--- config.mk ---
export PLATFORM = ihp-sg13g2
export DESIGN_NAME = display_scan_sched
export DESIGN_NICKNAME = d
export VERILOG_FILES = /design/src/rtl/scan_pkg.sv /design/src/rtl/scan_tick_cnt.sv /design/src/rtl/display_scan_sched.sv
export SDC_FILE = /design/constraint.sdc
export NUM_CORES = 1
export LEC_CHECK = 0
export BUFFER_PORTS_ARGS = -buffer_cell sg13g2_buf_1
export CAP_MARGIN = 20
export CORE_ASPECT_RATIO = 0.8
export CORE_MARGIN = 30
export CORE_UTILIZATION = 54
export DETAILED_ROUTE_END_ITERATION = 6
export GPL_ROUTABILITY_DRIVEN = 0
export PLACE_DENSITY = 0.76
export SETUP_SLACK_MARGIN = 0.1
export SKIP_CTS_REPAIR_TIMING = 1
export SLEW_MARGIN = 20
export SYNTH_ARGS = -nofsm -noshare
export SYNTH_HDL_FRONTEND = slang
export SYNTH_SLANG_ARGS = --single-unit
--- constraint.sdc ---
create_clock -name clk -period 2.3 [get_ports clk]
set_input_delay 0.345 -clock clk [delete_from_list [all_inputs] [get_ports clk]]
set_output_delay 0.345 -clock clk [all_outputs]
set_load 0.01 [all_outputs]
--- src/rtl/scan_pkg.sv ---
// Purpose: shared constants, state encoding and digit-search helper for the display scan sequencer.
// Latency: n/a (declarations only).
// Backpressure: n/a.
package scan_pkg;

    localparam int NUM_DIGITS = 4;
    localparam int BCD_W      = 4;
    localparam int IDX_W      = 2;

    // All digit selects released (select lines are active-low).
    localparam logic [NUM_DIGITS-1:0] CTL_OFF = 4'b1111;

    typedef enum logic [1:0] {
        IDLE  = 2'd0,
        BLANK = 2'd1,
        DRIVE = 2'd2
    } scan_state_t;

    // Next enabled digit strictly after cur, searching circularly.
    // If cur is the only enabled digit the search wraps back onto cur.
    // Passing cur = 3 yields the lowest enabled digit.
    function automatic logic [IDX_W-1:0] next_en_idx(
        input logic [NUM_DIGITS-1:0] mask,
        input logic [IDX_W-1:0]      cur
    );
        logic [IDX_W-1:0] res;
        logic [IDX_W-1:0] c;
        logic             found;
        res   = cur;
        found = 1'b0;
        for (int i = 1; i <= NUM_DIGITS; i++) begin
            c = cur + IDX_W'(i);
            if (!found && mask[c]) begin
                res   = c;
                found = 1'b1;
            end
        end
        return res;
    endfunction

    // Active-low one-cold select code for a digit index.
    function automatic logic [NUM_DIGITS-1:0] drive_code(input logic [IDX_W-1:0] idx);
        return ~(NUM_DIGITS'(1) << idx);
    endfunction

endpackage

--- src/rtl/scan_tick_cnt.sv ---
// Purpose: terminal-count slot timer; counts while enabled and wraps to zero at the terminal value.
// Latency: tc is combinational from the current count; count updates on the next edge.
// Backpressure: none; clr has priority over counting.
// Ports: clk/rst (sync, active-high), clr (force zero), en (count), term (terminal value),
//        tc (high while enabled and count == term).
module scan_tick_cnt #(
    parameter int CW = 2
) (
    input  logic          clk,
    input  logic          rst,
    input  logic          clr,
    input  logic          en,
    input  logic [CW-1:0] term,
    output logic          tc
);

    logic [CW-1:0] cnt;

    assign tc = en && (cnt == term);

    // Wrap happens only through the terminal compare, never by overflow.
    always_ff @(posedge clk) begin
        if (rst || clr) begin
            cnt <= '0;
        end else if (en) begin
            cnt <= tc ? '0 : cnt + CW'(1);
        end
    end

endmodule

--- src/rtl/display_scan_sched.sv ---
// Purpose: 4-digit seven-segment scan sequencer: blank slots between digit drives, skips disabled
//          digits, latches the displayed value once per frame. Optional macro SCAN_LZB_EN adds
//          leading-zero blanking.
// Latency: all outputs registered; one clk from a decision to its effect on ctl/out/frame_start.
// Backpressure: none; en=0 aborts to IDLE on the next edge, digit_en is sampled at slot decisions.
// Ports: clk, rst (sync active-high), en, digit_en[3:0], bcd_in[15:0] (nibble i = digit i),
//        ctl[3:0] (active-low digit select), out[3:0] (BCD of driven digit), frame_start (pulse).
module display_scan_sched
    import scan_pkg::*;
#(
    parameter int SCAN_DIV  = 50000,
    parameter int BLANK_CYC = 16
) (
    input  logic        clk,
    input  logic        rst,
    input  logic        en,
    input  logic [3:0]  digit_en,
    input  logic [15:0] bcd_in,
    output logic [3:0]  ctl,
    output logic [3:0]  out,
    output logic        frame_start
);

    localparam int MAX_CYC = (SCAN_DIV > BLANK_CYC) ? SCAN_DIV : BLANK_CYC;
    localparam int CW      = $clog2((MAX_CYC < 2) ? 2 : MAX_CYC);
    localparam logic [CW-1:0] SCAN_TERM  = CW'(SCAN_DIV - 1);
    localparam logic [CW-1:0] BLANK_TERM = (BLANK_CYC > 0) ? CW'(BLANK_CYC - 1) : '0;
    localparam bit            HAS_BLANK  = (BLANK_CYC > 0);

    scan_state_t      state;
    logic [IDX_W-1:0] idx;
    logic [IDX_W-1:0] prev_idx;   // last digit actually driven
    logic             first_drv;  // next DRIVE is the first since IDLE
    logic [15:0]      shadow;

    logic             tc;
    logic             cnt_clr;
    logic             cnt_en;
    logic [CW-1:0]    cnt_term;

    logic [IDX_W-1:0] first_idx;
    logic [IDX_W-1:0] nxt_idx;
    logic             go_drive;
    logic [IDX_W-1:0] drv_idx;
    logic             new_frame;
    logic [15:0]      shadow_nxt;
    logic [3:0]       drv_nib;
    logic [3:0]       drv_ctl;

    // One shared timer; its terminal value follows the slot type.
    assign cnt_term = (state == DRIVE) ? SCAN_TERM : BLANK_TERM;
    assign cnt_en   = (state != IDLE);
    assign cnt_clr  = (state == IDLE) || !en || ((state == DRIVE) && tc && (digit_en == 4'd0));

    scan_tick_cnt #(.CW(CW)) u_tick (
        .clk  (clk),
        .rst  (rst),
        .clr  (cnt_clr),
        .en   (cnt_en),
        .term (cnt_term),
        .tc   (tc)
    );

    assign first_idx = next_en_idx(digit_en, IDX_W'(3));
    assign nxt_idx   = next_en_idx(digit_en, idx);

    // Entry into a DRIVE slot on this edge, which digit it drives, and whether it opens a frame.
    always_comb begin
        go_drive  = 1'b0;
        drv_idx   = idx;
        new_frame = 1'b0;
        case (state)
            IDLE: begin
                drv_idx   = first_idx;
                new_frame = 1'b1;
                go_drive  = !HAS_BLANK && en && (digit_en != 4'd0);
            end
            BLANK: begin
                drv_idx   = idx;
                new_frame = first_drv || (idx <= prev_idx);
                go_drive  = en && tc;
            end
            DRIVE: begin
                drv_idx   = nxt_idx;
                new_frame = (nxt_idx <= idx);
                go_drive  = !HAS_BLANK && en && tc && (digit_en != 4'd0);
            end
            default: ;
        endcase
    end

    // A frame-opening slot shows bcd_in directly while it is being captured.
    assign shadow_nxt = new_frame ? bcd_in : shadow;
    assign drv_nib    = shadow_nxt[{drv_idx, 2'b00} +: 4];

`ifdef SCAN_LZB_EN
    logic lead_zero;
    assign lead_zero = ((shadow_nxt >> {drv_idx, 2'b00}) == 16'd0);
    assign drv_ctl   = ((drv_idx != '0) && lead_zero) ? CTL_OFF : drive_code(drv_idx);
`else
    assign drv_ctl   = drive_code(drv_idx);
`endif

    always_ff @(posedge clk) begin
        if (rst) begin
            state       <= IDLE;
            ctl         <= CTL_OFF;
            out         <= '0;
            frame_start <= 1'b0;
            idx         <= '0;
            prev_idx    <= '0;
            first_drv   <= 1'b0;
            shadow      <= '0;
        end else begin
            frame_start <= 1'b0;
            if ((state != IDLE) && !en) begin
                state <= IDLE;
                ctl   <= CTL_OFF;
                out   <= '0;
            end else if (go_drive) begin
                state       <= DRIVE;
                idx         <= drv_idx;
                prev_idx    <= drv_idx;
                first_drv   <= 1'b0;
                frame_start <= new_frame;
                if (new_frame) begin
                    shadow <= bcd_in;
                end
                ctl <= drv_ctl;
                out <= drv_nib;
            end else begin
                case (state)
                    IDLE: begin
                        ctl <= CTL_OFF;
                        out <= '0;
                        if (en && (digit_en != 4'd0)) begin
                            state     <= BLANK;
                            idx       <= first_idx;
                            first_drv <= 1'b1;
                        end
                    end
                    BLANK: ;
                    DRIVE: begin
                        if (tc) begin
                            ctl <= CTL_OFF;
                            out <= '0;
                            if (digit_en == 4'd0) begin
                                state <= IDLE;
                            end else begin
                                state <= BLANK;
                                idx   <= nxt_idx;
                            end
                        end
                    end
                    default: begin
                        state <= IDLE;
                        ctl   <= CTL_OFF;
                        out   <= '0;
                    end
                endcase
            end
        end
    end

endmodule

==> results.md, run 1 <==
* Synth top area share at between 40% and 50%
* Placed Instances at about 380
* Iteration count of the initial detailed-routing pass at 4
* Startpoint types: flop
* Final instance area at 5580 um^2
* Final global-route overflow total at 0
* TritonCTS Sinks at 48
* Routed wl Metal3 at approximately 3.9 mm
* Clock buffer count from CTS at 9
* Vias at ~2,200
* Number of different library cells in the post-synthesis netlist at 36
* Endpoint kind of the worst setup timing path: flop
* Post-synthesis cell area at roughly 5000 um^2
* Register bit count reported by yosys at 48
* Finished Layout Cells at between 300 and 400
* Timing-limited maximum frequency at 0.580 GHz
* Hold Worst Slack at ~0.29 ns
* Register Area at 2350 um^2
* CORE AREA at 8860 um^2
* Required time of the critical path at between 2 and 2.5 ns
* Die footprint at between 20,000 and 25,000 um^2
* Setup crit start: idx[1]
* Number of max-cap violations at 0
* Placed cell areas at about 5400 um^2
* Layout cell share with drive strength beyond 1 at roughly 4.3%
* Worst slack at placement at between 0.5 and 0.6 ns
* Startpoint of the tightest hold check path: bcd_in[8]
* Maximum buffer depth of the clock tree at 2
* Count of mapped cells out of synthesis at 306
* Area leader, netlist: sg13g2_dfrbpq_1
* Net count, final at around 420
* Sequential share of the synthesized area at about 48%
* Worst VDD drop at 2450 uV
* Clock tree from TritonCTS: done
* Clock root buffer master: sg13g2_buf_4
* Leak Pwr at 223 nW
* Cell types with the highest counts after synthesis: sg13g2_nand2_1, sg13g2_dfrbpq_1, sg13g2_nor2_1
* Run status: complete, no violations
* Clock period minus worst slack at between 1.5 and 2 ns
* Tot Pwr at 1.55 mW
* Number of warnings printed during yosys synthesis at 1
* Number of filler cells placed in the layout at 480
* Number of antenna violations at the first check in global routing at 0
* Wire length of the first global-routing pass at 13.9 mm
* Post-route DRC violation count at 0
* Dominant register cell in the synthesized netlist: sg13g2_dfrbpq_1
* Pwr per Cell Area at approximately 280 nW/um^2
* Category of the critical setup timing path: flop to flop
* HPWL after detailed placement at 6.95 mm
* Fin. max-slew vios at 0
* Post-detailed-routing wire length at roughly 8.6 mm
* Multi-input logic area at around 2400 um^2
* Metal4 wirelength from detailed routing at between 150 and 200 um
* Insertion delay to the later sink of the worst-skew pair at 0.23 ns
* Pins over their fanout limit at 0
* Signal arrival time at the worst endpoint at about 1.8 ns
* Biggest area contributors in the synthesized netlist: sg13g2_dfrbpq_1, sg13g2_nand2_1, sg13g2_a21oi_1
* Count leader, synth: sg13g2_nand2_1
* Final worst path period share at approximately three quarters
* Number of design-rule violations left by the first detailed-router iteration at between 100 and 150
* Number of rows in the core area at 22
* Starting Density at approximately 56%
* DIE HEIGHT at 146 um
* Vias in the first global route at approximately 2,300
* Number of buffers added on ports at 31
* Final worst-path setup slack at around 0.58 ns
* Width of the die at 167 um
* Crit Path Max Fanout at 8
* RSZ-0062 raised after global routing: false
* Detailed-routing wirelength on Metal2 at about 4.5 mm
* Number of setup violations in the final report at 0
* Well-tap cell count at 0
* Relative max-transition margin at around 75%
* Class of the tightest hold or removal check: input port to flop
* # H-tree levels at 3
* Reg2reg start: idx[1]
* Actual transition at the worst max-transition pin at roughly 0.63 ns
* Remaining number of nets flagged by the antenna check after routing at 0
* All-layer global routing usage at ~4.9%
* Pin count of the biggest net entering global routing at 9
* Final Hold Vio Count at 0
* Clock-pin slew reported for the worst setup and hold paths after clock tree synthesis at 0.05 ns
* Post-detailed-route wirelength per cell at roughly 22 um
* Average footprint of a synthesized cell at 16.2 um^2
* Final-layout setup total negative slack at 0 ns
* IO Pins at 32
* Worst clock skew at approximately 0.0063 ns
* Util after Layout at 62.9%
* Diodes inserted at 0
* Vias per std cell at approximately 5.6
* Synth-to-Final Area Change at 12.6%
==> placed cells by master (no fill, tap or decap), drive strengths merged, types with 2 or more instances in the layout <==
cell type	count
a21o	2
nor3	6
a22oi	5
nand3b	2
or2	4
and2	6
nor2	34
o21ai	10
nor4	3
nand3	18
xnor2	7
tiehi	48
inv	12
mux4	4
dfrbpq	48
nor2b	9
nand4	6
and4	3
and3	3
xor2	8
nand2	50
or3	2
a21oi	31
mux2	9
buf	54
nand2b	6
==> where the power goes <==
part | internal, mW | switching, mW
registers | 1.12 | 0.00526
logic | 0.0468 | 0.0586
clock network | 0.144 | 0.172
total | 1.31 | 0.236
==> final cells by class <==
type	count	share of cell area, %
multi-input combinational	230	42.2
tie	48	6.25
inverter	12	1.17
sequential	48	42.2
timing repair buffer	45	5.86
clock buffer	9	2.34
==> routing by layer <==
| layer | vias to the layer above | share of wire, % | GRT usage (%) |
|---|---|---|---|
| Metal4 | 0 | 2.1 | 0 |
| Metal3 | 34 | 46 | 8.36 |
| Metal5 | - | 0 | 0 |
| Metal2 | 932 | 52 | 11.7 |
| Metal1 | 1211 | - | - |
==> cell families (layout without fill, tap and decap cells) <==
group / count (synthesis) / count (layout) / share of synthesized area, %
flops: 48 / 48 / 47.5
simple gates: 153 / 153 / 27.2
other cells: 1 / 48 / 0.147
xor+xnor: 15 / 15 / 4.40
buf+inv: 27 / 66 / 4.80
mux: 13 / 13 / 6.38
compound gates: 49 / 49 / 9.53
==> flip-flops by register name (all words and copies together), names as in the netlist <==
name,cells
shadow,16
frame_start,1
first_drv,1
prev_idx,2
idx,2
out,4
ctl,4
state,2
u_tick.cnt,16
==> critical path: stages, from the launching register on <==
cell and delay [ns]:
sg13g2_dfrbpq_1 0.26, sg13g2_buf_1 0.18, sg13g2_nand2b_1 0.10, sg13g2_a21oi_1 0.07
sg13g2_or3_1 0.16, sg13g2_o21ai_1 0.25, sg13g2_and2_1 0.22, sg13g2_buf_1 0.17
sg13g2_nand2_1 0.08, sg13g2_a21oi_1 0.09
==> path summary, 6_finish.rpt <==
check / endpoint / cells after the start / slack [ns]
setup reg to reg: shadow[14] / 9 / 0.58
hold reg to reg: shadow[8] / 2 / 0.30
hold / removal: shadow[8] / 3 / 0.29
setup / recovery: shadow[14] / 9 / 0.58
Note: power is estimated with default switching activity, not from simulation.
==> inputs of run 2 (changes only) <==
--- a/config.mk
+++ b/config.mk
@@ -5,6 +5,7 @@
 export SDC_FILE = /design/constraint.sdc
 export NUM_CORES = 1
 export LEC_CHECK = 0
+export ABC_AREA = 1
 export BUFFER_PORTS_ARGS = -buffer_cell sg13g2_buf_1
 export CAP_MARGIN = 20
 export CORE_ASPECT_RATIO = 0.8
@@ -12,7 +13,7 @@
 export CORE_UTILIZATION = 54
 export DETAILED_ROUTE_END_ITERATION = 6
 export GPL_ROUTABILITY_DRIVEN = 0
-export PLACE_DENSITY = 0.76
+export PLACE_DENSITY = 0.78
 export SETUP_SLACK_MARGIN = 0.1
 export SKIP_CTS_REPAIR_TIMING = 1
 export SLEW_MARGIN = 20
==> constraint.sdc (replaced) <==
create_clock -name clk -period 1.5 [get_ports clk]
set_input_delay 0.225 -clock clk [delete_from_list [all_inputs] [get_ports clk]]
set_output_delay 0.225 -clock clk [all_outputs]
set_load 0.01 [all_outputs]
==> run 2 against run 1 <==
Clock power increased by 77%. Die area increased by 6.4%. Fmax decreased by 7.0%. The run now ends with negative setup slack unresolved. Area after synthesis increased by 11%. Largest cell class unchanged. Sequential cell count unchanged. Non-clock buffer count increased by 115. Worst setup slack got worse by 0.93 ns. Synthesized cell count increased by 41%.
==> results.md, run 2 <==
* Run status: finished, violations left
* Violations in the final reports: negative setup slack
* Vias per std cell at approximately 5.3
* Well-tap cell count at 0
* Average footprint of a synthesized cell at between 10 and 15 um^2
* Post-route DRC violation count at 0
* Number of filler cells placed in the layout at between 400 and 500
* Width of the die at ~170 um
* Clock period minus worst slack at roughly 1.9 ns
* Maximum buffer depth of the clock tree at 2
* Category of the critical setup timing path: flop to flop
* Dominant register cell in the synthesized netlist: sg13g2_dfrbpq_1
* Pwr per Cell Area at between 300 and 400 nW/um^2
* Iteration count of the initial detailed-routing pass at 4
* Grt Metal2 use at between 10% and 20%
* Vias in the first global route at roughly 3,100
* Number of buffers added on ports at 31
* Metal3 track demand over resource in global routing at between 10% and 20%
* Class of the tightest hold or removal check: input port to flop
* Pint at 2.17 mW
* Number of different library cells in the post-synthesis netlist at 28
* Clock buffer count from CTS at 9
* Endpoint kind of the worst setup timing path: flop
* Post-detailed-route wirelength per cell at 19.8 um
* # H-tree levels at 3
* Number of design-rule violations left by the first detailed-router iteration at approximately 210
* Clock-pin slew reported for the worst setup and hold paths after clock tree synthesis at around 0.05 ns
* Pins over their fanout limit at 0
* Clock tree from TritonCTS: done
* Diodes inserted at 0
* HPWL after detailed placement at slightly above 9 mm
* Pin count of the biggest net entering global routing at 9
* Final worst path period share at 124%
* Synth-to-Final Area Change at 34.3%
* Most common library cell in the layout ignoring fill and taps: sg13g2_buf_1
* Fin. max-slew vios at 0
* Detailed-routing wirelength on Metal2 at roughly 6.7 mm
* Insertion delay to the later sink of the worst-skew pair at 0.24 ns
* CORE AREA at slightly below 10,000 um^2
* Final global-route overflow total at 0
* Commonest cells after routing, fill and taps aside: sg13g2_buf_1, sg13g2_nor2_1, sg13g2_inv_1
* Startpoint types: flop
* TritonCTS Sinks at 48
* Relative max-transition margin at 90.8%
* Combinational power share at roughly 15%
* Cell types with the highest counts after synthesis: sg13g2_nor2_1, sg13g2_inv_1, sg13g2_nand2_1
* Signal arrival time at the worst endpoint at 1.96 ns
* Count leader, synth: sg13g2_nor2_1
* Required time of the critical path at about 1.6 ns
* Number of warnings printed during yosys synthesis at 1
* DIE HEIGHT at about 150 um
* Final-layout setup total negative slack at -6.90 ns
* Register bit count reported by yosys at between 40 and 50
* Crit Path Max Fanout at 8
* Final instance area at 7350 um^2
* Remaining number of nets flagged by the antenna check after routing at 0
* Placed cell areas at 6600 um^2
* Layout cell share with drive strength beyond 1 at around 17%
* Metal4 demand-to-capacity share in global routing at 0%
* Area leader, netlist: sg13g2_dfrbpq_1
* All-layer global routing usage at 5.99%
* Number of setup violations in the final report at 30
* Post-detailed-routing wire length at approximately 13 mm
* Number of antenna violations at the first check in global routing at 0
* Count of mapped cells out of synthesis at 431
* Actual transition at the worst max-transition pin at between 0.2 and 0.25 ns
* Register Area at 2370 um^2
* Number of rows in the core area at 23
* Final worst-path setup slack at -0.353 ns
* Number of max-cap violations at 0
* RSZ-0062 raised after global routing: true
* Sequential share of the synthesized area at 43.0%
* Leak Pwr at ~190 nW
* Worst clock skew at around 0.0076 ns
* Final Hold Vio Count at 0
* Vias at 3,404
* Die footprint at between 20,000 and 30,000 um^2
* Wire length of the first global-routing pass at between 15 and 20 mm
* Timing-limited maximum frequency at approximately 0.54 GHz
* Sequential cell fraction of total power at between 60% and 70%
* Most used routing layer in global routing: Metal2
* Routed wl Metal3 at 5.36 mm
* Worst VDD drop at approximately 4600 uV
* Synth top area share at 43.0%
* Multi-input logic area at around 2800 um^2
* Clock root buffer master: sg13g2_buf_4
* Clock network fraction of total power at about a fifth
* Biggest area contributors in the synthesized netlist: sg13g2_dfrbpq_1, sg13g2_nor2_1, sg13g2_nand2_1
* IO Pins at 32
* Metal4 wirelength from detailed routing at about 610 um
* Switching share of total power at approximately a fifth
* Starting Density at 56.1%
* Net count, final at 660
* Post-synthesis cell area at about 5500 um^2
* Switching component of the power at roughly 540 uW
* Top flop regs: shadow: 16 flops, u_tick.cnt: 16 flops
## run 2: changes by cell type in the layout (fill, tap and decap cells not counted), moves of 13 or more
cell            before  now
sg13g2_inv_1        12   61
sg13g2_nor2_1       33   62
sg13g2_o21ai_1      10   26
sg13g2_a21oi_1      30   17
sg13g2_nand3_1      18   38
sg13g2_nor2_2        1   17
sg13g2_nor3_1        5   18
sg13g2_buf_1        45  143
sg13g2_buf_2         0   14
sg13g2_nand2_2       1   21
## run 2: final timing paths
| kind | slack [ns] | endpoint | depth (start not counted) | start |
|---|---|---|---|---|
| hold / removal | 0.17 | shadow[7] | 3 | bcd_in[7] |
| setup / recovery | -0.35 | out[3] | 21 | idx[0] |
| hold reg to reg | 0.30 | shadow[11] | 2 | shadow[11] |
| setup reg to reg | -0.35 | out[3] | 21 | idx[0] |
## run 2: through the flow
stage / util, % / power [mW] / hold slack (ns) / instances / setup WS [ns]
2_1_floorplan: - / 1.98 / 0.246 / 478 / -0.0406
3_3_place_gp: 67.6 / 2.09 / 0.278 / 581 / -0.223
3_5_place_dp: 67.6 / 2.10 / 0.286 / 581 / -0.403
4_1_cts: 69.4 / 2.65 / 0.154 / 596 / -0.373
5_1_grt: 75.3 / 2.81 / 0.146 / 641 / -0.514
6_report: 75.3 / 2.71 / 0.169 / 641 / -0.353
## run 2: cell families after synthesis
group,Yosys count,share of synthesized area (%)
xor+xnor,3,0.796
buf+inv,82,9.68
simple gates,238,36.2
compound gates,59,10.2
other cells,1,0.133
flops,48,43.0
## run 2: area by class of cell
class                   count  area share, %
clock buffers              15           2.37
multi-input cells         300           37.7
tie cells                  48           4.74
inverters                  70           5.46
repair buffers            160           17.5
flip-flops and latches     48           32.2
## run 2: per-layer routing
layer | share of wire (%) | vias up
Metal1 | - | 1795
Metal2 | 53 | 1487
Metal3 | 42 | 120
Metal4 | 4.8 | 2
Metal5 | 0.20 | -
## run 2: power groups by stage
stage	logic, mW	registers (mW)	clock network, mW
2_1_floorplan	0.220	1.76	0
4_1_cts	0.332	1.74	0.573
6_report	0.409	1.74	0.558
5_1_grt	0.452	1.74	0.617
3_5_place_dp	0.330	1.77	0
3_3_place_gp	0.320	1.77	0
## run 2: worst max-delay path, cell delays in order, from the launching register on
cell	delay, ns
sg13g2_dfrbpq_2	0.23
sg13g2_buf_1	0.10
sg13g2_xnor2_1	0.10
sg13g2_nor2_1	0.08
sg13g2_nor2_2	0.10
sg13g2_buf_1	0.11
sg13g2_buf_1	0.08
sg13g2_o21ai_1	0.05
sg13g2_nand2_1	0.05
sg13g2_nand2_1	0.07
sg13g2_nand2_2	0.05
sg13g2_nand2_2	0.05
sg13g2_nand2_2	0.06
sg13g2_nand2_2	0.12
sg13g2_buf_4	0.12
sg13g2_nand2b_2	0.03
sg13g2_nand2_1	0.07
sg13g2_nor2_1	0.08
sg13g2_nor2_1	0.05
sg13g2_nand2_1	0.03
sg13g2_nand2_1	0.05
sg13g2_a21oi_1	0.06
